This run uses the ASAP7 PDK with modified .lib files. The gates' delay, capacitance and power values were changed, so the results differ from those of the original ASAP7. The other PDK files (.lef, .gds, wire RC) are unchanged.

**src/rtl/vga_frame_receiver.sv**
```systemverilog
// VGA raster receiver: recovers pixel coordinates from h/v sync, checks line and frame
// timing against the configured mode and emits a valid-qualified pixel stream.
module vga_frame_receiver #(
    parameter int unsigned H_VISIBLE = 640,
    parameter int unsigned H_FRONT   = 16,
    parameter int unsigned H_SYNC    = 96,
    parameter int unsigned H_BACK    = 48,
    parameter int unsigned V_VISIBLE = 480,
    parameter int unsigned V_FRONT   = 10,
    parameter int unsigned V_SYNC    = 2,
    parameter int unsigned V_BACK    = 33,
    parameter logic        SYNC_POL  = 1'b0
) (
    input  logic        clk,
    input  logic        rst,
    input  logic        enable,
    input  logic        vga_h_sync,
    input  logic        vga_v_sync,
    input  logic [3:0]  vga_red,
    input  logic [3:0]  vga_green,
    input  logic [3:0]  vga_blue,
    output logic        pix_valid,
    output logic [9:0]  pix_x,
    output logic [9:0]  pix_y,
    output logic [11:0] pix_rgb,
    output logic        frame_start,
    output logic        frame_done,
    output logic        locked,
    output logic        timing_err,
    output logic [7:0]  err_count
);

    localparam logic [11:0] H_TOTAL  = 12'(H_VISIBLE + H_FRONT + H_SYNC + H_BACK);
    localparam logic [10:0] V_TOTAL  = 11'(V_VISIBLE + V_FRONT + V_SYNC + V_BACK);
    localparam logic [10:0] H_SYNC_W = 11'(H_SYNC);
    localparam logic [10:0] H_START  = 11'(H_SYNC + H_BACK);
    localparam logic [10:0] H_END    = 11'(H_SYNC + H_BACK + H_VISIBLE);
    localparam logic [9:0]  V_START  = 10'(V_SYNC + V_BACK);
    localparam logic [9:0]  V_END    = 10'(V_SYNC + V_BACK + V_VISIBLE);
    localparam logic [9:0]  X_LAST   = 10'(H_VISIBLE - 1);
    localparam logic [9:0]  Y_LAST   = 10'(V_VISIBLE - 1);

    typedef enum logic [1:0] {ST_SEARCH, ST_ACQUIRE, ST_LOCKED} state_t;

    state_t      r_state;
    state_t      w_next;
    logic        w_te;

    logic        r_hact, r_vact, r_hact_prev, r_vact_prev;
    logic [11:0] r_rgb;
    logic [10:0] r_h_cnt;
    logic [9:0]  r_v_cnt;
    logic        r_h_seen;

    logic        r_pix_valid, r_frame_start, r_frame_done, r_locked, r_timing_err;
    logic [9:0]  r_pix_x, r_pix_y;
    logic [11:0] r_pix_rgb;
    logic [7:0]  r_err_count;

    logic        w_h_edge, w_h_deassert, w_v_edge;
    logic [10:0] w_h_cnt;
    logic [9:0]  w_v_cnt;
    logic        w_err, w_vis, w_emit;
    logic [9:0]  w_x, w_y;

    assign w_h_edge     = r_hact & ~r_hact_prev;
    assign w_h_deassert = ~r_hact & r_hact_prev;
    assign w_v_edge     = r_vact & ~r_vact_prev;

    assign w_h_cnt = w_h_edge ? '0 : ((r_h_cnt == '1) ? r_h_cnt : r_h_cnt + 11'd1);
    assign w_v_cnt = w_v_edge ? '0 :
                     ((w_h_edge && r_v_cnt != '1) ? r_v_cnt + 10'd1 : r_v_cnt);

    // Line checks wait for one observed hsync edge so a line cut short by reset is not scored.
    assign w_err = (r_state != ST_SEARCH) & (
                     (w_h_edge & r_h_seen & (({1'b0, r_h_cnt} + 12'd1) != H_TOTAL)) |
                     (w_h_deassert & r_h_seen & (w_h_cnt != H_SYNC_W)) |
                     (w_v_edge & (({1'b0, r_v_cnt} + 11'd1) != V_TOTAL)));

    assign w_vis  = (w_h_cnt >= H_START) && (w_h_cnt < H_END) &&
                    (w_v_cnt >= V_START) && (w_v_cnt < V_END);
    assign w_x    = 10'(w_h_cnt - H_START);
    assign w_y    = w_v_cnt - V_START;
    assign w_emit = w_vis & (r_state == ST_LOCKED) & enable & ~w_err;

    always_comb begin
        w_next = r_state;
        w_te   = 1'b0;
        case (r_state)
            ST_SEARCH:  if (w_v_edge) w_next = ST_ACQUIRE;
            ST_ACQUIRE: begin
                if (w_err)         w_next = ST_SEARCH;
                else if (w_v_edge) w_next = ST_LOCKED;
            end
            ST_LOCKED: begin
                if (w_err) begin
                    w_next = ST_SEARCH;
                    w_te   = 1'b1;
                end
            end
            default:    w_next = ST_SEARCH;
        endcase
        if (!enable) begin
            w_next = ST_SEARCH;
            w_te   = 1'b0;
        end
    end

    always_ff @(posedge clk) begin
        if (rst) r_state <= ST_SEARCH;
        else     r_state <= w_next;
    end

    always_ff @(posedge clk) begin
        if (rst) begin
            r_hact        <= 1'b0;
            r_vact        <= 1'b0;
            r_hact_prev   <= 1'b0;
            r_vact_prev   <= 1'b0;
            r_rgb         <= '0;
            r_h_cnt       <= '0;
            r_v_cnt       <= '0;
            r_h_seen      <= 1'b0;
            r_pix_valid   <= 1'b0;
            r_pix_x       <= '0;
            r_pix_y       <= '0;
            r_pix_rgb     <= '0;
            r_frame_start <= 1'b0;
            r_frame_done  <= 1'b0;
            r_locked      <= 1'b0;
            r_timing_err  <= 1'b0;
            r_err_count   <= '0;
        end else begin
            r_hact        <= (vga_h_sync == SYNC_POL);
            r_vact        <= (vga_v_sync == SYNC_POL);
            r_rgb         <= {vga_red, vga_green, vga_blue};
            r_hact_prev   <= r_hact;
            r_vact_prev   <= r_vact;
            r_h_cnt       <= w_h_cnt;
            r_v_cnt       <= w_v_cnt;
            if (w_h_edge) r_h_seen <= 1'b1;
            r_pix_valid   <= w_emit;
            if (w_emit) begin
                r_pix_x   <= w_x;
                r_pix_y   <= w_y;
                r_pix_rgb <= r_rgb;
            end
            r_frame_start <= w_emit & (w_x == '0) & (w_y == '0);
            r_frame_done  <= w_emit & (w_x == X_LAST) & (w_y == Y_LAST);
            r_locked      <= (w_next == ST_LOCKED);
            r_timing_err  <= w_te;
            if (w_te && r_err_count != '1) r_err_count <= r_err_count + 8'd1;
        end
    end

    assign pix_valid   = r_pix_valid;
    assign pix_x       = r_pix_x;
    assign pix_y       = r_pix_y;
    assign pix_rgb     = r_pix_rgb;
    assign frame_start = r_frame_start;
    assign frame_done  = r_frame_done;
    assign locked      = r_locked;
    assign timing_err  = r_timing_err;
    assign err_count   = r_err_count;

endmodule

```
**config.mk**
```make
export PLATFORM = asap7
export DESIGN_NAME = vga_frame_receiver
export DESIGN_NICKNAME = d
export VERILOG_FILES = /design/src/rtl/vga_frame_receiver.sv
export SDC_FILE = /design/constraint.sdc
export NUM_CORES = 1
export LEC_CHECK = 0
export ABC_AREA = 1
export ABC_CLOCK_PERIOD_IN_PS = 535
export BC_NLDM_LIB_FILES = /design/modified/asap7sc7p5t_AO_RVT_FF_nldm_211120.lib /design/modified/asap7sc7p5t_INVBUF_RVT_FF_nldm_220122.lib /design/modified/asap7sc7p5t_OA_RVT_FF_nldm_211120.lib /design/modified/asap7sc7p5t_SIMPLE_RVT_FF_nldm_211120.lib /design/modified/asap7sc7p5t_SEQ_RVT_FF_nldm_220123.lib
export BUFFER_PORTS_ARGS = -buffer_cell BUFx2_ASAP7_75t_R
export CORE_ASPECT_RATIO = 0.75
export CORE_UTILIZATION = 60
export CORNER = BC
export CTS_CLUSTER_SIZE = 24
export DETAILED_ROUTE_END_ITERATION = 16
export PLACE_DENSITY = 0.93
export SLEW_MARGIN = 20
export SYNTH_ARGS = -nofsm -noshare
export SYNTH_HDL_FRONTEND = slang
export SYNTH_SLANG_ARGS = --single-unit
```
**constraint.sdc**
```tcl
# times in ps, capacitances in fF
create_clock -name clk -period 535 [get_ports clk]
set_clock_uncertainty 5 [all_clocks]
set_input_delay 26.75 -clock clk [delete_from_list [all_inputs] [get_ports clk]]
set_output_delay 26.75 -clock clk [all_outputs]
set_load 5 [all_outputs]
```
**asap7_excerpts/config.mk**
```make
# Excerpt of asap7/config.mk
# A value set with ?= is a default, which the design's own settings replace.
export DONT_USE_CELLS          = *x1p*_ASAP7* *xp*_ASAP7*
export DONT_USE_CELLS          += SDF* ICG*
export PLACE_DENSITY ?= 0.60
export MIN_ROUTING_LAYER       ?= M2
export MIN_CLK_ROUTING_LAYER   ?= M4
export MAX_ROUTING_LAYER       ?= M7
```
**asap7_excerpts/tech.lef**
```lef
# Excerpt of asap7/lef/asap7_tech_1x_201209.lef
LAYER M2
  TYPE ROUTING ;
  DIRECTION HORIZONTAL ;
  WIDTH 0.018 ;
  PITCH 0.045 0.036 ;
END M2
LAYER M3
  TYPE ROUTING ;
  DIRECTION VERTICAL ;
  PITCH 0.036 ;
  WIDTH 0.018 ;
END M3
LAYER M4
  TYPE ROUTING ;
  DIRECTION HORIZONTAL ;
  PITCH 0.048 ;
  WIDTH 0.024 ;
END M4
LAYER M5
  TYPE ROUTING ;
  DIRECTION VERTICAL ;
  PITCH 0.048 ;
  WIDTH 0.024 ;
END M5
LAYER M6
  TYPE ROUTING ;
  DIRECTION HORIZONTAL ;
  PITCH 0.064 ;
  WIDTH 0.032 ;
END M6
LAYER M7
  TYPE ROUTING ;
  DIRECTION VERTICAL ;
  PITCH 0.064 ;
  WIDTH 0.032 ;
  TYPE ROUTING ;
  DIRECTION VERTICAL ;
END M7
# Excerpt of asap7/lef/asap7sc7p5t_28_R_1x_220121a.lef
SITE asap7sc7p5t
  CLASS CORE ;
  SIZE 0.054 BY 0.270 ;
END asap7sc7p5t
```
**asap7_excerpts/setRC.tcl**
```tcl
# Excerpt of asap7/setRC.tcl
# kohm/um and fF/um, for estimates until the routed wires are extracted.
set_layer_rc -layer M2 -resistance 4.62311E-02 -capacitance 1.84542E-01
set_layer_rc -layer M3 -resistance 3.63251E-02 -capacitance 1.53955E-01
set_layer_rc -layer M4 -resistance 2.03083E-02 -capacitance 1.89434E-01
set_layer_rc -layer M5 -resistance 1.93005E-02 -capacitance 1.71593E-01
set_layer_rc -layer M6 -resistance 1.18619E-02 -capacitance 1.76146E-01
set_layer_rc -layer M7 -resistance 1.25311E-02 -capacitance 1.47030E-01
set_wire_rc -signal -resistance 3.23151E-02 -capacitance 1.73323E-01
set_wire_rc -clock -resistance 5.13971E-02 -capacitance 1.44549E-01
```
**asap7_excerpts/modified/cells.lib**
```liberty
/* modified .lib: these are not the original PDK's values */
/* Excerpt of the modified library that the flow read. Cells: for some kinds of gate, the type with
   the most total area after synthesis of the first run. Some cells of the worst setup path after
   layout of the first run are included. Some of that path's arcs have their delay table, with only
   the index points near the path's slews and loads. Of an arc's conditions, only those that set its
   delay on the path are kept. The other tables are samples, cut to their first index points. All
   files have the units and conditions of the first. Everything else is left out. */
/* /design/modified/asap7sc7p5t_AO_RVT_FF_nldm_211120.lib (modified) */
library (asap7sc7p5t_AO_RVT_FF_nldm_211120) {
  delay_model : table_lookup;
  capacitive_load_unit (1,ff);
  leakage_power_unit : "1pW";
  time_unit : "1ps";
  voltage_unit : "1V";
  nom_voltage : 0.77;
  lu_table_template (delay_template_7x7_x1) {
    variable_1 : input_net_transition;
    variable_2 : total_output_net_capacitance;
  }
  cell (AO21x1_ASAP7_75t_R) {
    area : 0.08748;
    leakage_power () {
      value : 28.7053;
    }
    pin (Y) {
      direction : output;
      function : "(A1 * A2) + (B)";
    }
    pin (A1) {
      direction : input;
      capacitance : 0.657208;
      rise_capacitance : 0.657208;
      fall_capacitance : 0.648293;
    }
    pin (A2) {
      direction : input;
      capacitance : 0.672223;
      rise_capacitance : 0.672223;
      fall_capacitance : 0.672041;
    }
    pin (B) {
      direction : input;
      capacitance : 0.672531;
      rise_capacitance : 0.664427;
      fall_capacitance : 0.672531;
    }
  }
  cell (AOI21x1_ASAP7_75t_R) {
    area : 0.11664;
    pin (Y) {
      direction : output;
      function : "(!A1 * !B) + (!A2 * !B)";
      timing () {
        related_pin : "A2";
        timing_sense : negative_unate;
        timing_type : combinational;
        cell_rise (delay_template_7x7_x1) {
          index_1 ("10, 20, 40");
          index_2 ("5.76, 11.52, 23.04");
          values ( \
            "35.7534, 59.9283, 108.005", \
            "39.8359, 63.9758, 112.028", \
            "47.3938, 71.9301, 119.76" \
          );
        }
      }
    }
    pin (A1) {
      direction : input;
      capacitance : 1.31418;
      rise_capacitance : 1.29668;
      fall_capacitance : 1.31418;
    }
    pin (A2) {
      direction : input;
      capacitance : 1.15516;
      rise_capacitance : 1.15417;
      fall_capacitance : 1.15516;
    }
    pin (B) {
      direction : input;
      capacitance : 1.31612;
      rise_capacitance : 1.31612;
      fall_capacitance : 1.31348;
    }
  }
}
/* /design/modified/asap7sc7p5t_INVBUF_RVT_FF_nldm_220122.lib (modified) */
library (asap7sc7p5t_INVBUF_RVT_FF_nldm_211120) {
  lu_table_template (delay_template_7x7_x1) {
    variable_1 : input_net_transition;
    variable_2 : total_output_net_capacitance;
  }
  cell (BUFx12f_ASAP7_75t_R) {
    area : 0.26244;
    leakage_power () {
      value : 349.646;
    }
    pin (Y) {
      direction : output;
      function : "A";
    }
    pin (A) {
      direction : input;
      capacitance : 2.88794;
      rise_capacitance : 2.88794;
      fall_capacitance : 2.88257;
    }
  }
  cell (BUFx6f_ASAP7_75t_R) {
    area : 0.1458;
    pin (Y) {
      direction : output;
      function : "A";
      timing () {
        related_pin : "A";
        timing_sense : positive_unate;
        timing_type : combinational;
        cell_rise (delay_template_7x7_x1) {
          index_1 ("80, 160");
          index_2 ("46.08, 92.16");
          values ( \
            "76.6122, 112.947", \
            "87.1914, 123.303" \
          );
        }
      }
    }
    pin (A) {
      direction : input;
      capacitance : 1.47981;
      rise_capacitance : 1.47981;
      fall_capacitance : 1.47588;
    }
  }
  cell (INVx1_ASAP7_75t_R) {
    area : 0.04374;
    leakage_power () {
      value : 17.9389;
    }
    pin (Y) {
      direction : output;
      function : "!A";
      timing () {
        related_pin : "A";
        timing_sense : negative_unate;
        timing_type : combinational;
        cell_rise (delay_template_7x7_x1) {
          index_1 ("5, 10, 20");
          index_2 ("0.72, 1.44");
          values ( \
            "6.22915, 8.5977", \
            "8.00181, 10.6146", \
            "10.5105, 13.9811" \
          );
        }
      }
    }
    pin (A) {
      direction : input;
      capacitance : 0.881994;
      rise_capacitance : 0.881945;
      fall_capacitance : 0.881994;
    }
  }
}
/* /design/modified/asap7sc7p5t_OA_RVT_FF_nldm_211120.lib (modified) */
library (asap7sc7p5t_OA_RVT_FF_nldm_211120) {
  lu_table_template (delay_template_7x7_x1) {
    variable_1 : input_net_transition;
    variable_2 : total_output_net_capacitance;
  }
  power_lut_template (power_template_7x7_x1) {
    variable_1 : input_transition_time;
    variable_2 : total_output_net_capacitance;
  }
  cell (OAI21x1_ASAP7_75t_R) {
    area : 0.11664;
    leakage_power () {
      value : 61.355;
    }
    pin (Y) {
      direction : output;
      function : "(!A1 * !A2) + (!B)";
      timing () {
        related_pin : "B";
        timing_sense : negative_unate;
        timing_type : combinational;
        when : "(!A1 * A2)";
        cell_fall (delay_template_7x7_x1) {
          index_1 ("20, 40, 80");
          index_2 ("2.88, 5.76, 11.52");
          values ( \
            "16.9091, 23.5178, 36.2437", \
            "21.4864, 29.7693, 43.0993", \
            "27.3174, 38.0205, 55.3432" \
          );
        }
      }
      internal_power () {
        related_pin : "B";
        when : "(!A1 * A2)";
        rise_power (power_template_7x7_x1) {
          index_1 ("5, 10, 20");
          index_2 ("0.72, 1.44");
          values ( \
            "0.537997, 0.5484", \
            "0.525534, 0.531811", \
            "0.525683, 0.530447" \
          );
        }
      }
    }
    pin (A1) {
      direction : input;
      capacitance : 1.18964;
      rise_capacitance : 1.18964;
      fall_capacitance : 1.17592;
    }
    pin (A2) {
      direction : input;
      capacitance : 1.03576;
      rise_capacitance : 1.03451;
      fall_capacitance : 1.03576;
    }
    pin (B) {
      direction : input;
      capacitance : 1.32373;
      rise_capacitance : 1.32314;
      fall_capacitance : 1.32373;
    }
  }
}
/* /design/modified/asap7sc7p5t_SIMPLE_RVT_FF_nldm_211120.lib (modified) */
library (asap7sc7p5t_SIMPLE_RVT_FF_nldm_250407) {
  lu_table_template (delay_template_7x7) {
    variable_1 : input_net_transition;
    variable_2 : total_output_net_capacitance;
  }
  power_lut_template (power_template_7x7) {
    variable_1 : input_transition_time;
    variable_2 : total_output_net_capacitance;
  }
  cell (AND2x2_ASAP7_75t_R) {
    area : 0.08748;
    cell_leakage_power : 31.0724;
    leakage_power () {
      value : 31.0724;
    }
    pin (Y) {
      direction : output;
      function : "(A * B)";
      timing () {
        related_pin : "A";
        timing_sense : positive_unate;
        timing_type : combinational;
        cell_rise (delay_template_7x7) {
          index_1 ("5, 10, 20");
          index_2 ("1.44, 2.88, 5.76");
          values ( \
            "23.1625, 27.1286, 33.9702", \
            "24.7085, 28.6708, 35.5034", \
            "27.4677, 31.451, 38.3038" \
          );
        }
      }
    }
    pin (A) {
      direction : input;
      capacitance : 0.52594;
      rise_capacitance : 0.52594;
      fall_capacitance : 0.515439;
    }
    pin (B) {
      direction : input;
      capacitance : 0.53662;
      rise_capacitance : 0.535809;
      fall_capacitance : 0.53662;
    }
  }
  cell (NAND2x1_ASAP7_75t_R) {
    area : 0.08748;
    cell_leakage_power : 45.2741;
    leakage_power () {
      value : 45.2741;
    }
    pin (Y) {
      direction : output;
      function : "(!A) + (!B)";
    }
    pin (A) {
      direction : input;
      capacitance : 1.01424;
      rise_capacitance : 1.01424;
      fall_capacitance : 0.982591;
    }
    pin (B) {
      direction : input;
      capacitance : 1.01572;
      rise_capacitance : 1.0142;
      fall_capacitance : 1.01572;
    }
  }
  cell (NAND2x2_ASAP7_75t_R) {
    area : 0.1458;
    pin (Y) {
      direction : output;
      function : "(!A) + (!B)";
      timing () {
        related_pin : "A";
        timing_sense : negative_unate;
        timing_type : combinational;
        cell_rise (delay_template_7x7) {
          index_1 ("10, 20, 40");
          index_2 ("5.76, 11.52");
          values ( \
            "20.5287, 30.8787", \
            "25.1476, 35.5301", \
            "33.3182, 44.9128" \
          );
        }
      }
    }
    pin (A) {
      direction : input;
      capacitance : 1.97314;
      rise_capacitance : 1.97314;
      fall_capacitance : 1.91402;
    }
    pin (B) {
      direction : input;
      capacitance : 2.08845;
      rise_capacitance : 2.08487;
      fall_capacitance : 2.08845;
    }
  }
  cell (NOR2x1_ASAP7_75t_R) {
    area : 0.08748;
    cell_leakage_power : 17.4317;
    leakage_power () {
      value : 17.4317;
    }
    pin (Y) {
      direction : output;
      function : "(!A * !B)";
      internal_power () {
        related_pin : "B";
        rise_power (power_template_7x7) {
          index_1 ("5, 10");
          index_2 ("0.72, 1.44");
          values ( \
            "0.442911, 0.453146", \
            "0.43153, 0.440019" \
          );
        }
      }
    }
    pin (A) {
      direction : input;
      capacitance : 1.41627;
      rise_capacitance : 1.36858;
      fall_capacitance : 1.41627;
    }
    pin (B) {
      direction : input;
      capacitance : 1.43545;
      rise_capacitance : 1.43545;
      fall_capacitance : 1.4329;
    }
  }
  cell (NOR2x2_ASAP7_75t_R) {
    area : 0.1458;
    pin (Y) {
      direction : output;
      function : "(!A * !B)";
      timing () {
        related_pin : "B";
        timing_sense : negative_unate;
        timing_type : combinational;
        cell_rise (delay_template_7x7) {
          index_1 ("40, 80, 160");
          index_2 ("1.44, 2.88");
          values ( \
            "12.8065, 16.7715", \
            "16.236, 21.4554", \
            "20.8661, 27.6441" \
          );
        }
      }
    }
    pin (A) {
      direction : input;
      capacitance : 2.7408;
      rise_capacitance : 2.65041;
      fall_capacitance : 2.7408;
    }
    pin (B) {
      direction : input;
      capacitance : 2.89455;
      rise_capacitance : 2.89455;
      fall_capacitance : 2.88907;
    }
  }
  cell (OR5x1_ASAP7_75t_R) {
    area : 0.11664;
    cell_leakage_power : 43.5613;
    leakage_power () {
      value : 43.5613;
    }
    pin (Y) {
      direction : output;
      function : "(A) + (B) + (C) + (D) + (E)";
      timing () {
        related_pin : "A";
        timing_sense : positive_unate;
        timing_type : combinational;
        cell_rise (delay_template_7x7) {
          index_1 ("5, 10");
          index_2 ("0.72, 1.44, 2.88");
          values ( \
            "14.7742, 17.4138, 22.204", \
            "16.6463, 19.2856, 24.0872" \
          );
        }
      }
    }
    pin (A) {
      direction : input;
      capacitance : 0.510606;
      rise_capacitance : 0.510606;
      fall_capacitance : 0.508892;
    }
    pin (B) {
      direction : input;
      capacitance : 0.47023;
      rise_capacitance : 0.459976;
      fall_capacitance : 0.47023;
    }
    pin (C) {
      direction : input;
      capacitance : 0.468427;
      rise_capacitance : 0.457674;
      fall_capacitance : 0.468427;
    }
    pin (D) {
      direction : input;
      capacitance : 0.468792;
      rise_capacitance : 0.457205;
      fall_capacitance : 0.468792;
    }
    pin (E) {
      direction : input;
      capacitance : 0.505484;
      rise_capacitance : 0.493159;
      fall_capacitance : 0.505484;
    }
  }
  cell (XOR2x2_ASAP7_75t_R) {
    area : 0.16038;
    cell_leakage_power : 75.7056;
    leakage_power () {
      value : 75.7056;
    }
    pin (Y) {
      direction : output;
      function : "(A * !B) + (!A * B)";
      timing () {
        related_pin : "A";
        timing_sense : non_unate;
        timing_type : combinational;
        cell_rise (delay_template_7x7) {
          index_1 ("5, 10, 20");
          index_2 ("1.44, 2.88");
          values ( \
            "37.084, 41.2344", \
            "39.4396, 43.5966", \
            "43.5364, 47.6969" \
          );
        }
      }
    }
    pin (A) {
      direction : input;
      capacitance : 0.936076;
      rise_capacitance : 0.863596;
      fall_capacitance : 0.936076;
    }
    pin (B) {
      direction : input;
      capacitance : 1.01684;
      rise_capacitance : 1.01684;
      fall_capacitance : 1.01069;
    }
  }
}
/* /design/modified/asap7sc7p5t_SEQ_RVT_FF_nldm_220123.lib (modified) */
library (asap7sc7p5t_SEQ_RVT_FF_nldm_220123) {
  lu_table_template (delay_template_7x7) {
    variable_1 : input_net_transition;
    variable_2 : total_output_net_capacitance;
  }
  power_lut_template (passive_power_template_7x1) {
    variable_1 : input_transition_time;
  }
  cell (DFFHQNx1_ASAP7_75t_R) {
    area : 0.2916;
    leakage_power () {
      value : 58.7722;
    }
    pin (QN) {
      direction : output;
      function : "IQN";
      timing () {
        related_pin : "CLK";
        timing_sense : non_unate;
        timing_type : rising_edge;
        cell_rise (delay_template_7x7) {
          index_1 ("20, 40, 80");
          index_2 ("1.44, 2.88");
          values ( \
            "69.6702, 78.8735", \
            "75.9434, 85.1434", \
            "84.0954, 93.2973" \
          );
        }
      }
    }
    pin (CLK) {
      direction : input;
      capacitance : 0.485469;
      rise_capacitance : 0.481228;
      fall_capacitance : 0.485469;
      internal_power () {
        when : "(!D * !QN)";
        fall_power (passive_power_template_7x1) {
          index_1 ("5, 10");
          values ( \
            "0.817531, 0.810932" \
          );
        }
      }
    }
    pin (D) {
      direction : input;
      capacitance : 0.577855;
      rise_capacitance : 0.577855;
      fall_capacitance : 0.575908;
    }
    ff (IQN,IQNN) {
      clocked_on : "CLK";
      next_state : "!D";
    }
  }
}
```
The following results are with the modified .lib, not the original.
The excerpt's cells in the synthesized netlist of the first run
{"lib_cell": "DFFHQNx1", "count": 84, "area_um2": 24.494}
{"lib_cell": "OAI21x1", "count": 91, "area_um2": 10.614}
{"lib_cell": "NOR2x1", "count": 98, "area_um2": 8.573}
{"lib_cell": "INVx1", "count": 138, "area_um2": 6.036}
{"lib_cell": "NAND2x1", "count": 48, "area_um2": 4.199}
{"lib_cell": "XOR2x2", "count": 14, "area_um2": 2.245}
{"lib_cell": "NOR2x2", "count": 14, "area_um2": 2.041}
{"lib_cell": "AND2x2", "count": 17, "area_um2": 1.487}
{"lib_cell": "BUFx12f", "count": 4, "area_um2": 1.050}
{"lib_cell": "NAND2x2", "count": 7, "area_um2": 1.021}
{"lib_cell": "AO21x1", "count": 8, "area_um2": 0.700}
{"lib_cell": "AOI21x1", "count": 5, "area_um2": 0.583}
{"lib_cell": "OR5x1", "count": 3, "area_um2": 0.350}
{"lib_cell": "BUFx6f", "count": 2, "area_um2": 0.292}
{"lib_cell": "other types (17)", "count": 100, "area_um2": 14.653}
{"lib_cell": "all cells", "count": 633, "area_um2": 78.338}

Cell delays on the worst setup path of the routed design of the first run
Loads are pin plus wire capacitance. Wire resistance can move a delay away from a plain table lookup.
{"block": "layout_launch", "kind": "register to register", "launch_clock_arrival_ps": 89.4}
{"lib_cell": "DFFHQNx1", "arc": "CLK -> QN", "edge_in_out": "rise -> rise", "wire_delay_in_ps": 0.0, "in_slew_ps": 33.5, "fanout": 2, "load_cap_fF": 2.86, "arc_delay_ps": 82.9}
{"lib_cell": "NOR2x1", "arc": "B -> Y", "edge_in_out": "rise -> fall", "wire_delay_in_ps": 0.2, "in_slew_ps": 43.8, "fanout": 2, "load_cap_fF": 3.52, "arc_delay_ps": 24.6}
{"lib_cell": "NAND2x2", "arc": "A -> Y", "edge_in_out": "fall -> rise", "wire_delay_in_ps": 0.3, "in_slew_ps": 30.8, "fanout": 5, "load_cap_fF": 6.96, "arc_delay_ps": 31.5}
{"lib_cell": "NOR2x2", "arc": "A -> Y", "edge_in_out": "rise -> fall", "wire_delay_in_ps": 0.9, "in_slew_ps": 40.8, "fanout": 5, "load_cap_fF": 5.94, "arc_delay_ps": 24.1}
{"lib_cell": "NAND2x2", "arc": "B -> Y", "edge_in_out": "fall -> rise", "wire_delay_in_ps": 0.8, "in_slew_ps": 29.3, "fanout": 6, "load_cap_fF": 7.68, "arc_delay_ps": 30.4}
{"lib_cell": "OAI21x1", "arc": "B -> Y", "edge_in_out": "rise -> fall", "wire_delay_in_ps": 0.4, "in_slew_ps": 40.8, "fanout": 3, "load_cap_fF": 3.88, "arc_delay_ps": 24.4}
{"lib_cell": "NAND2x1", "arc": "B -> Y", "edge_in_out": "fall -> rise", "wire_delay_in_ps": 0.1, "in_slew_ps": 32.1, "fanout": 2, "load_cap_fF": 3.08, "arc_delay_ps": 28.3}
{"lib_cell": "NOR2x1", "arc": "B -> Y", "edge_in_out": "rise -> fall", "wire_delay_in_ps": 0.1, "in_slew_ps": 51.0, "fanout": 2, "load_cap_fF": 3.17, "arc_delay_ps": 24.7}
{"lib_cell": "NAND3x1", "arc": "A -> Y", "edge_in_out": "fall -> rise", "wire_delay_in_ps": 0.2, "in_slew_ps": 30.3, "fanout": 1, "load_cap_fF": 1.33, "arc_delay_ps": 20.9}
{"lib_cell": "OAI21x1", "arc": "A1 -> Y", "edge_in_out": "rise -> fall", "wire_delay_in_ps": 0.1, "in_slew_ps": 26.6, "fanout": 2, "load_cap_fF": 2.29, "arc_delay_ps": 13.6}
{"lib_cell": "AOI21x1", "arc": "A2 -> Y", "edge_in_out": "fall -> rise", "wire_delay_in_ps": 0.2, "in_slew_ps": 21.2, "fanout": 3, "load_cap_fF": 7.65, "arc_delay_ps": 47.0}
{"lib_cell": "BUFx6f", "arc": "A -> Y", "edge_in_out": "rise -> rise", "wire_delay_in_ps": 1.5, "in_slew_ps": 85.4, "fanout": 21, "load_cap_fF": 54.97, "arc_delay_ps": 80.5}
{"lib_cell": "NOR3x2", "arc": "C -> Y", "edge_in_out": "rise -> fall", "wire_delay_in_ps": 8.4, "in_slew_ps": 115.6, "fanout": 1, "load_cap_fF": 3.79, "arc_delay_ps": 37.1}
{"lib_cell": "NOR2x2", "arc": "B -> Y", "edge_in_out": "fall -> rise", "wire_delay_in_ps": 1.0, "in_slew_ps": 40.7, "fanout": 1, "load_cap_fF": 0.85, "arc_delay_ps": 11.2}
{"block": "layout_path_end", "arrival_time_ps": 585.0, "required_time_ps": 603.7, "slack_ps": 18.8}

The following results are with the modified .lib, not the original.
==> results of run 1 <==
per-layer routing:
layer	wire, µm	global-route usage, %	vias to the layer above
M1	-	-	2183
M2	543	22.9	2967
M3	869	22.8	363
M4	163	2.55	59
M5	54	2.82	0
M6	0	0	0
M7	0	0	-
cell usage in the layout (no fill, tap or decap), drive strengths merged:
cell    netlist  final
AND5          1      1
AND3          4      4
BUF          24    155
OA31          1      1
NAND3        14     14
INV         143    148
AO21          8      8
OR3           2      2
OAI21        91     92
NAND2        55     55
AOI21         5      5
AND2         17     17
XNOR2         3      3
AND4          1      1
OR4           2      2
OR5           3      3
OR2           3      3
XOR2         14     14
DFFHQN       84     84
NOR2        112    112
NOR3         42     42
OA211         4      4
state kept, by name, indices dropped and copies added (netlist names):
register / cells
pix_x: 10
r_h_cnt: 11
r_vact_prev: 1
r_vact: 1
r_h_seen: 1
timing_err: 1
frame_start: 1
r_hact: 1
pix_valid: 1
frame_done: 1
r_rgb: 12
pix_rgb: 12
r_state: 2
r_hact_prev: 1
err_count: 8
r_v_cnt: 10
pix_y: 10
worst paths after layout:
kind,from,slack (ps),end
worst max-delay path,r_h_cnt[3],19,pix_rgb[0]
worst max register to register,r_h_cnt[3],19,pix_rgb[0]
worst min-delay path,vga_v_sync,4,r_vact
worst min register to register,r_vact,60,r_vact_prev
what timing repair did:
action                                  4_1_cts  5_1_grt
setup buffers                                 0       19
resized for setup                             1        6
pin swaps                                     0        3
endpoints found under the hold margin        15       10
endpoints found under the setup margin       12       32
hold buffers                                 44        1
gates cloned                                  0        1
critical path, cell delays in order, from the launching register on:
cell	delay [ps]
DFFHQNx1	83
NOR2x1	25
NAND2x2	32
NOR2x2	24
NAND2x2	30
OAI21x1	24
NAND2x1	28
NOR2x1	25
NAND3x1	21
OAI21x1	14
AOI21x1	47
BUFx6f	81
NOR3x2	37
NOR2x2	11
metrics by stage:
step	setup TNS (ps)	total power, mW
finish	0	0.491
global route	0	0.500
CTS	0	0.484
detailed placement	-0.540	0.329
global placement	0	0.328
floorplan	0	0.323
power by group:
| group | switching, mW | internal [mW] | total, mW |
|---|---|---|---|
| Sequential | 0.00317 | 0.267 | 0.271 |
| Combinational | 0.0394 | 0.0216 | 0.0611 |
| Clock | 0.0881 | 0.0708 | 0.159 |
| Total | 0.131 | 0.360 | 0.491 |
kinds of logic after synthesis:
| logic type | Yosys count |
|---|---|
| AOI/OAI and AO/OA | 109 |
| DFF | 84 |
| and+or+nand+nor | 256 |
| xor gates and xnor gates | 17 |
| buffers and inverters | 167 |
final cells by class:
| class | instances | area, µm² | share of cell area (%) |
|---|---|---|---|
| clock buffer | 11 | 1.53 | 1.67 |
| inverter | 143 | 6.36 | 6.93 |
| tap | 72 | 2.10 | 2.29 |
| clock inverter | 5 | 0.365 | 0.398 |
| sequential | 84 | 24.5 | 26.8 |
| multi-input combinational | 383 | 44.9 | 48.9 |
| timing repair buffer | 144 | 11.9 | 13.0 |
==> flow_summary.yaml, run 1 <==
critical_path:
  critPathArrivalTime_ps: 585
  startpoint_type: "register"
  reg2reg_depth: 13
  end_kind: "register"
  worstPathRequired_ps: 604
  critPathMaxFanout: 21
  crit_type: "register to register"
finish:
  fill_cells: 501
  nets: 782
  utilization_pct: 71.9
  fin_cells: 842
  area_growth_pct: 17.0
  diodes: 0
  fin_area_um2: 91.7
  drive_above_1_share_pct: 31.7
drt:
  vias: 5572
  drtIter0Drc: 79
  firstDrtPassIters: 4
  detail_route.wirelength_um: 1630
  drc: 0
  routed_via_density: 6.62
  ant_nets: 0
  wl_per_cell_um: 1.94
sta:
  slew_headroom_pct: 39.5
  grt_setup_unrepaired: "no"
  hold_violations: 0
  min_period_ps: 516
  clock.fmax_ghz: 1.94
  timing.final.setup_violations: 0
  worst_pin_slew_ps: 194
  finalMaxSlewViolations: 0
  fin_ws_ps: 18.8
  finalCritPeriodShare_pct: 96.5
  fin_hold_ws_ps: 4.25
clocking:
  cts_max_path_buffers: 2
  cts.htree.levels: 3
  cts-root-buf: "BUFx4"
  cts_buffers: 9
  cts_sinks: 84
  cts_tree: "built"
  worstSkewPairLatency_ps: 90
  clk_pin_slew_worst_paths_ps: 34
place:
  port_buffers: 61
  dp_hpwl_um: 1060
  dpl-instance-area_um2: 83.8
  place_inst: 759
  post-place-ws_ps: -0.540
  gp_congestion: 0.575
worst_hold_path:
  whs_path_depth: 5
  hold_path.class: "input pin to register"
synthesis:
  synth_nets: 650
  synth_flop_cell: "DFFHQNx1"
  synth_commonest_cells: "INVx1, NOR2x1, OAI21x1"
  synth.distinct_cells: 31
  synth_top_area_cell: "DFFHQNx1"
  syn_area_um2: 78.3
  ys_ff_latch: 84
  ys_seq_area_share_pct: 31.3
  yosys-top-cells-area: "DFFHQNx1, OAI21x1, NOR2x1"
  synth_top_area_share_pct: 31.3
  syn_inst: 633
  synth-xor-area-share_pct: 3.48
  synth_warnings: 1
  synth-async-reset-ratio_pct: 0
  synth_comb_area_leader: "simple AND/OR/NAND/NOR gates"
  synth_fa_ha_area_share_pct: 0
  synth.most_common_cell: "INVx1"
  yosys.area_share.simple_pct: 37.4
  syn_area_per_cell_um2: 0.124
  synth_compound_area_share_pct: 16.1
pwr:
  ir_drop_uv: 2020
  powerDensity_nw_per_um2: 5350
  p_leak_nw: 31.3
grt:
  grt_pass1_vias: 5250
  grt_max_degree: 56
  grt_pass1_wl_um: 2440
  overflow: 0
  track_usage_pct: 10.6
die:
  dieHeight_um: 11.9
  start_util_pct: 61.4
  core_area_um2: 128
  die_area_um2: 181
  rows: 36
  dieWidth_um: 15.2
  ios: 62
flow_run:
  cap_violations: 0
status:
  status: "complete, no violations"
No activity file was read; power rests on OpenSTA's default activity.
==> run 2: changes to the inputs <==
Settings changed: ABC_CLOCK_PERIOD_IN_PS 535 to 560.
Clock period 535 ps to 560 ps, I/O delays scaled along.
The following results are with the modified .lib, not the original.
==> run 2 against run 1 <==
Via count decreased by 2.6%. Setup slack improved by 5.6 ps. Final area decreased by 2.3%. Largest power group unchanged. Global-route usage decreased by 0.28 points. Largest cell class unchanged. Utilization decreased by 1.6 points.
==> flow_summary.yaml, run 2 (synthesized netlist as in run 1, its figures left out) <==
clocking:
  cts_sinks: 84
  cts_tree: "built"
  cts_max_path_buffers: 2
  cts_buffers: 9
  cts-root-buf: "BUFx4"
  clk_pin_slew_worst_paths_ps: 35
  cts.htree.levels: 3
  worstSkewPairLatency_ps: 93
sta:
  finalMaxSlewViolations: 0
  finalCritPeriodShare_pct: 95.7
  worst_pin_slew_ps: 177
  timing.final.setup_violations: 0
  final.setup.tns_ps: 0
  slew_headroom_pct: 44.7
  hold_violations: 0
  clock.fmax_ghz: 1.87
  min_period_ps: 536
  fin_hold_ws_ps: 3.97
  grt_setup_unrepaired: "no"
place:
  dp_hpwl_um: 1070
  gp_congestion: 0.538
  place_inst: 753
  port_buffers: 61
flow_run:
  cap_violations: 0
critical_path:
  critPathArrivalTime_ps: 604
  crit_type: "register to register"
  startpoint_type: "register"
  end_kind: "register"
  critPathMaxFanout: 12
  worstPathRequired_ps: 629
finish:
  area_growth_pct: 14.4
  fin_cells: 822
  nets: 762
  layout_common_cells: "INVx1, BUFx2, NOR2x1"
  multi_input_area_um2: 44.6
  fill_cells: 511
  drive_above_1_share_pct: 29.9
  regArea_um2: 24.5
  utilization_pct: 70.2
  final_common_cell: "INVx1"
  diodes: 0
die:
  rows: 36
  dieHeight_um: 11.9
  start_util_pct: 61.4
  ios: 62
  dieWidth_um: 15.2
  core_area_um2: 128
  die_area_um2: 181
pwr:
  total_power_mw: 0.471
  ir_drop_uv: 1440
  p_leak_nw: 29.2
  powerDensity_nw_per_um2: 5260
drt:
  routed_via_density: 6.60
  ant_nets: 0
  firstDrtPassIters: 3
  wl_per_cell_um: 1.82
  drtIter0Drc: 55
  detail_route.wirelength_um: 1490
  vias: 5426
  drc: 0
worst_hold_path:
  hold_path.class: "input pin to register"
status:
  status: "complete, no violations"
grt:
  overflow: 0
  grt_pass1_wl_um: 2390
  grt_max_degree: 56
  track_usage_pct: 10.3
  grt_pass1_vias: 5255
==> run 2: cell count changes in the layout (fill, tap and decap cells not counted), sizes merged <==
cell / before / now
OAI21: 92 / 91
BUF: 155 / 136
==> run 2: critical path: stages, from the launching register on <==
cell and delay (ps):
DFFHQNx2 93, NOR2x2 23, NAND2x2 39, NOR2x2 27
NAND2x2 32, OAI21x1 24, NAND2x1 28, NOR2x1 26
NAND3x1 22, OAI21x1 14, AOI21x1 44, BUFx3 80
NOR3x1 35, NOR2x1 13
==> run 2: final timing paths <==
kind / from / end / slack, ps / depth (start not counted)
setup / recovery: r_h_cnt[0] / pix_x[2] / 24 / 13
hold / removal: vga_v_sync / r_vact / 4 / 5
setup reg to reg: r_h_cnt[0] / pix_x[2] / 24 / 13
hold reg to reg: r_vact / r_vact_prev / 56 / 1
==> run 2: stage by stage <==
| step | cell area [µm²] | worst slack (ps) |
|---|---|---|
| 2_1_floorplan | 78.3 | 53.8 |
| 3_3_place_gp | 83.3 | 32.2 |
| 3_5_place_dp | 83.3 | 27.1 |
| 4_1_cts | 88.4 | 17.1 |
| 5_1_grt | 89.6 | 8.02 |
| 6_report | 89.6 | 24.3 |
==> run 2: layout make-up <==
cell class                      count  area share (%)
Clock buffer                       11            1.68
Clock inverter                      5           0.488
Inverter                          143            7.08
Multi-Input combinational cell    382            49.8
Sequential cell                    84            27.4
Tap cell                           72            2.34
Timing Repair Buffer              125            11.2
==> run 2: report_power, final <==
| part | internal [mW] | switching (mW) | leakage, nW | total (mW) |
|---|---|---|---|---|
| Clock | 0.0677 | 0.0894 | 1.03 | 0.157 |
| Combinational | 0.0193 | 0.0358 | 22.7 | 0.0551 |
| Sequential | 0.256 | 0.00336 | 5.42 | 0.259 |
==> run 2: routing by layer <==
layer	vias up	global-route usage, %	wire, µm
M6	0	0	0
M2	2952	21.0	515
M3	278	22.9	786
M5	0	2.82	55
M4	52	3.04	136
M7	-	0	0
M1	2144	-	-
==> run 2: timing repair <==
item,in CTS,in global routing
setup endpoints to repair,0,10
hold buffers,44,1
setup buffers,0,6
resized for setup,0,4
hold endpoints to repair,16,11
==> run 3: changes to the inputs <==
Settings changed: PLACE_DENSITY 0.93 to 0.86.
The following results are with the modified .lib, not the original.
==> run 3 against run 2 <==
Maximum frequency fell by 1.9%. Sequential share of layout area is essentially flat. Wire length is 6.9% lower. Utilization up 0.069 points. Sequential power is essentially flat. Hold slack better by 1.2 ps. Critical path type unchanged. Critical endpoint is now pix_y[7]. Largest cell class unchanged.
==> flow_summary.yaml, run 3 (synthesized netlist as in run 1, its figures left out) <==
drt:
  drc: 0
  routed_via_density: 6.21
  firstDrtPassIters: 4
  vias: 5120
  wl_m2_um: 501
  ant_nets: 0
  drtIter0Drc: 52
  m3_length_um: 728
  m4_length_um: 122
  detail_route.wirelength_um: 1390
  wl_per_cell_um: 1.69
status:
  status: "complete, no violations"
clocking:
  cts_buffers: 9
  clk_pin_slew_worst_paths_ps: 37
  cts-root-buf: "BUFx4"
  worstSkewPairLatency_ps: 91
  cts_tree: "built"
  cts.htree.levels: 3
  cts_max_path_buffers: 2
  cts_sinks: 84
sta:
  slew_headroom_pct: 42.5
  fin_hold_ws_ps: 5.19
  min_period_ps: 546
  timing.final.setup_violations: 0
  fin_ws_ps: 14.0
  finalMaxSlewViolations: 0
  finalCritPeriodShare_pct: 97.5
  grt_setup_unrepaired: "yes"
  worst_pin_slew_ps: 184
  clock.fmax_ghz: 1.83
  hold_violations: 0
  final.setup.tns_ps: 0
die:
  ios: 62
  core_area_um2: 128
  dieWidth_um: 15.2
  die_area_um2: 181
  dieHeight_um: 11.9
  start_util_pct: 61.4
  rows: 36
pwr:
  total_power_mw: 0.470
  powerDensity_nw_per_um2: 5250
  p_leak_nw: 29.5
  ir_drop_uv: 1840
worst_hold_path:
  hold_path.class: "input pin to register"
  whs_path_depth: 5
  hold-path-endpoint: "r_vact"
  hp-start: "vga_v_sync"
critical_path:
  rr_endpoint: "pix_y[7]"
  worstPathRequired_ps: 629
  reg2reg_depth: 16
  startpoint_type: "register"
  timing.rr.start: "r_h_cnt[2]"
  critPathMaxFanout: 11
  critPathArrivalTime_ps: 615
  critPathBufInv: 2
  cp_top_family: "simple AND/OR/NAND/NOR gates"
  max_stage_delay_ps: 91
  crit_type: "register to register"
  end_kind: "register"
  reg2reg_slack_ps: 14
  crit_chain: "NOR2x1 > NAND2x2 > NOR2x2 > NAND2x2 > OAI21x1 > NAND2x2 > INVx2 > OAI21x1 > NAND2x1 > NOR2x1 > NOR2x1 > NAND2x2 > OR2x2 > BUFx6f > NOR3x1 > NOR2x1"
  slowest_stage: "DFFHQNx2"
finish:
  utilization_pct: 70.3
  fin_area_um2: 89.7
  fin_cells: 824
  area_growth_pct: 14.5
  nets: 764
  diodes: 0
  fill_cells: 598
  layout_common_cells: "INVx1, BUFx2, NOR2x1"
  final_common_cell: "INVx1"
  drive_above_1_share_pct: 30.3
flow_run:
  cap_violations: 0
grt:
  grt_max_degree: 30
  grt_pass1_wl_um: 2310
  overflow: 0
  track_usage_pct: 10.0
  grt_pass1_vias: 5027
place:
  post-place-ws_ps: 13.5
  gp_congestion: 0.538
  dpl-instance-area_um2: 83.7
  place_inst: 757
  port_buffers: 61
  dp_hpwl_um: 1040
[run 3: area by class of cell]
| type | count | area [µm²] | area share [%] |
|---|---|---|---|
| multi-input combinational | 382 | 44.6 | 49.7 |
| sequential | 84 | 24.6 | 27.4 |
| tap | 72 | 2.10 | 2.34 |
| clock buffer | 11 | 1.53 | 1.71 |
| clock inverter | 5 | 0.437 | 0.488 |
| timing repair buffer | 127 | 10.1 | 11.3 |
| inverter | 143 | 6.34 | 7.07 |
[run 3: report_power, final]
| group | switching (mW) | internal, mW |
|---|---|---|
| clock network | 0.0883 | 0.0693 |
| logic | 0.0352 | 0.0187 |
| registers | 0.00339 | 0.256 |
[run 3: routing by layer]
layer	global-route usage (%)	up-vias	part of all wire (%)
M1	-	2146	-
M2	21.0	2691	36
M3	22.1	235	52
M4	2.64	48	8.8
M5	2.58	0	2.8
M6	0	0	0
M7	0	-	0
[run 3: worst reg2reg max path: stages (launching register included)]
cell,delay [ps]
DFFHQNx2,91
NOR2x1,27
NAND2x2,41
NOR2x2,28
NAND2x2,32
OAI21x1,27
NAND2x2,29
INVx2,19
OAI21x1,22
NAND2x1,19
NOR2x1,15
NOR2x1,16
NAND2x2,23
OR2x2,45
BUFx6f,53
NOR3x1,25
NOR2x1,13
[run 3: how the worst max path moves through the flow]
stage	startpoint	to	slack, ps	depth (start not counted)
2_1_floorplan	r_h_cnt[0]	pix_rgb[0]	54	17
3_3_place_gp	r_h_cnt[0]	pix_rgb[2]	23	16
3_5_place_dp	r_v_cnt[0]	pix_rgb[9]	14	16
4_1_cts	r_h_cnt[2]	pix_rgb[9]	5	16
5_1_grt	r_h_cnt[2]	pix_y[1]	-1	16
6_report	r_h_cnt[2]	pix_y[7]	14	16
[run 3: repair_timing]
action	CTS	global route
endpoints found under the hold margin	31	0
setup endpoints to repair	0	30
resized for setup	0	9
hold buffers	45	0
setup buffers	0	6
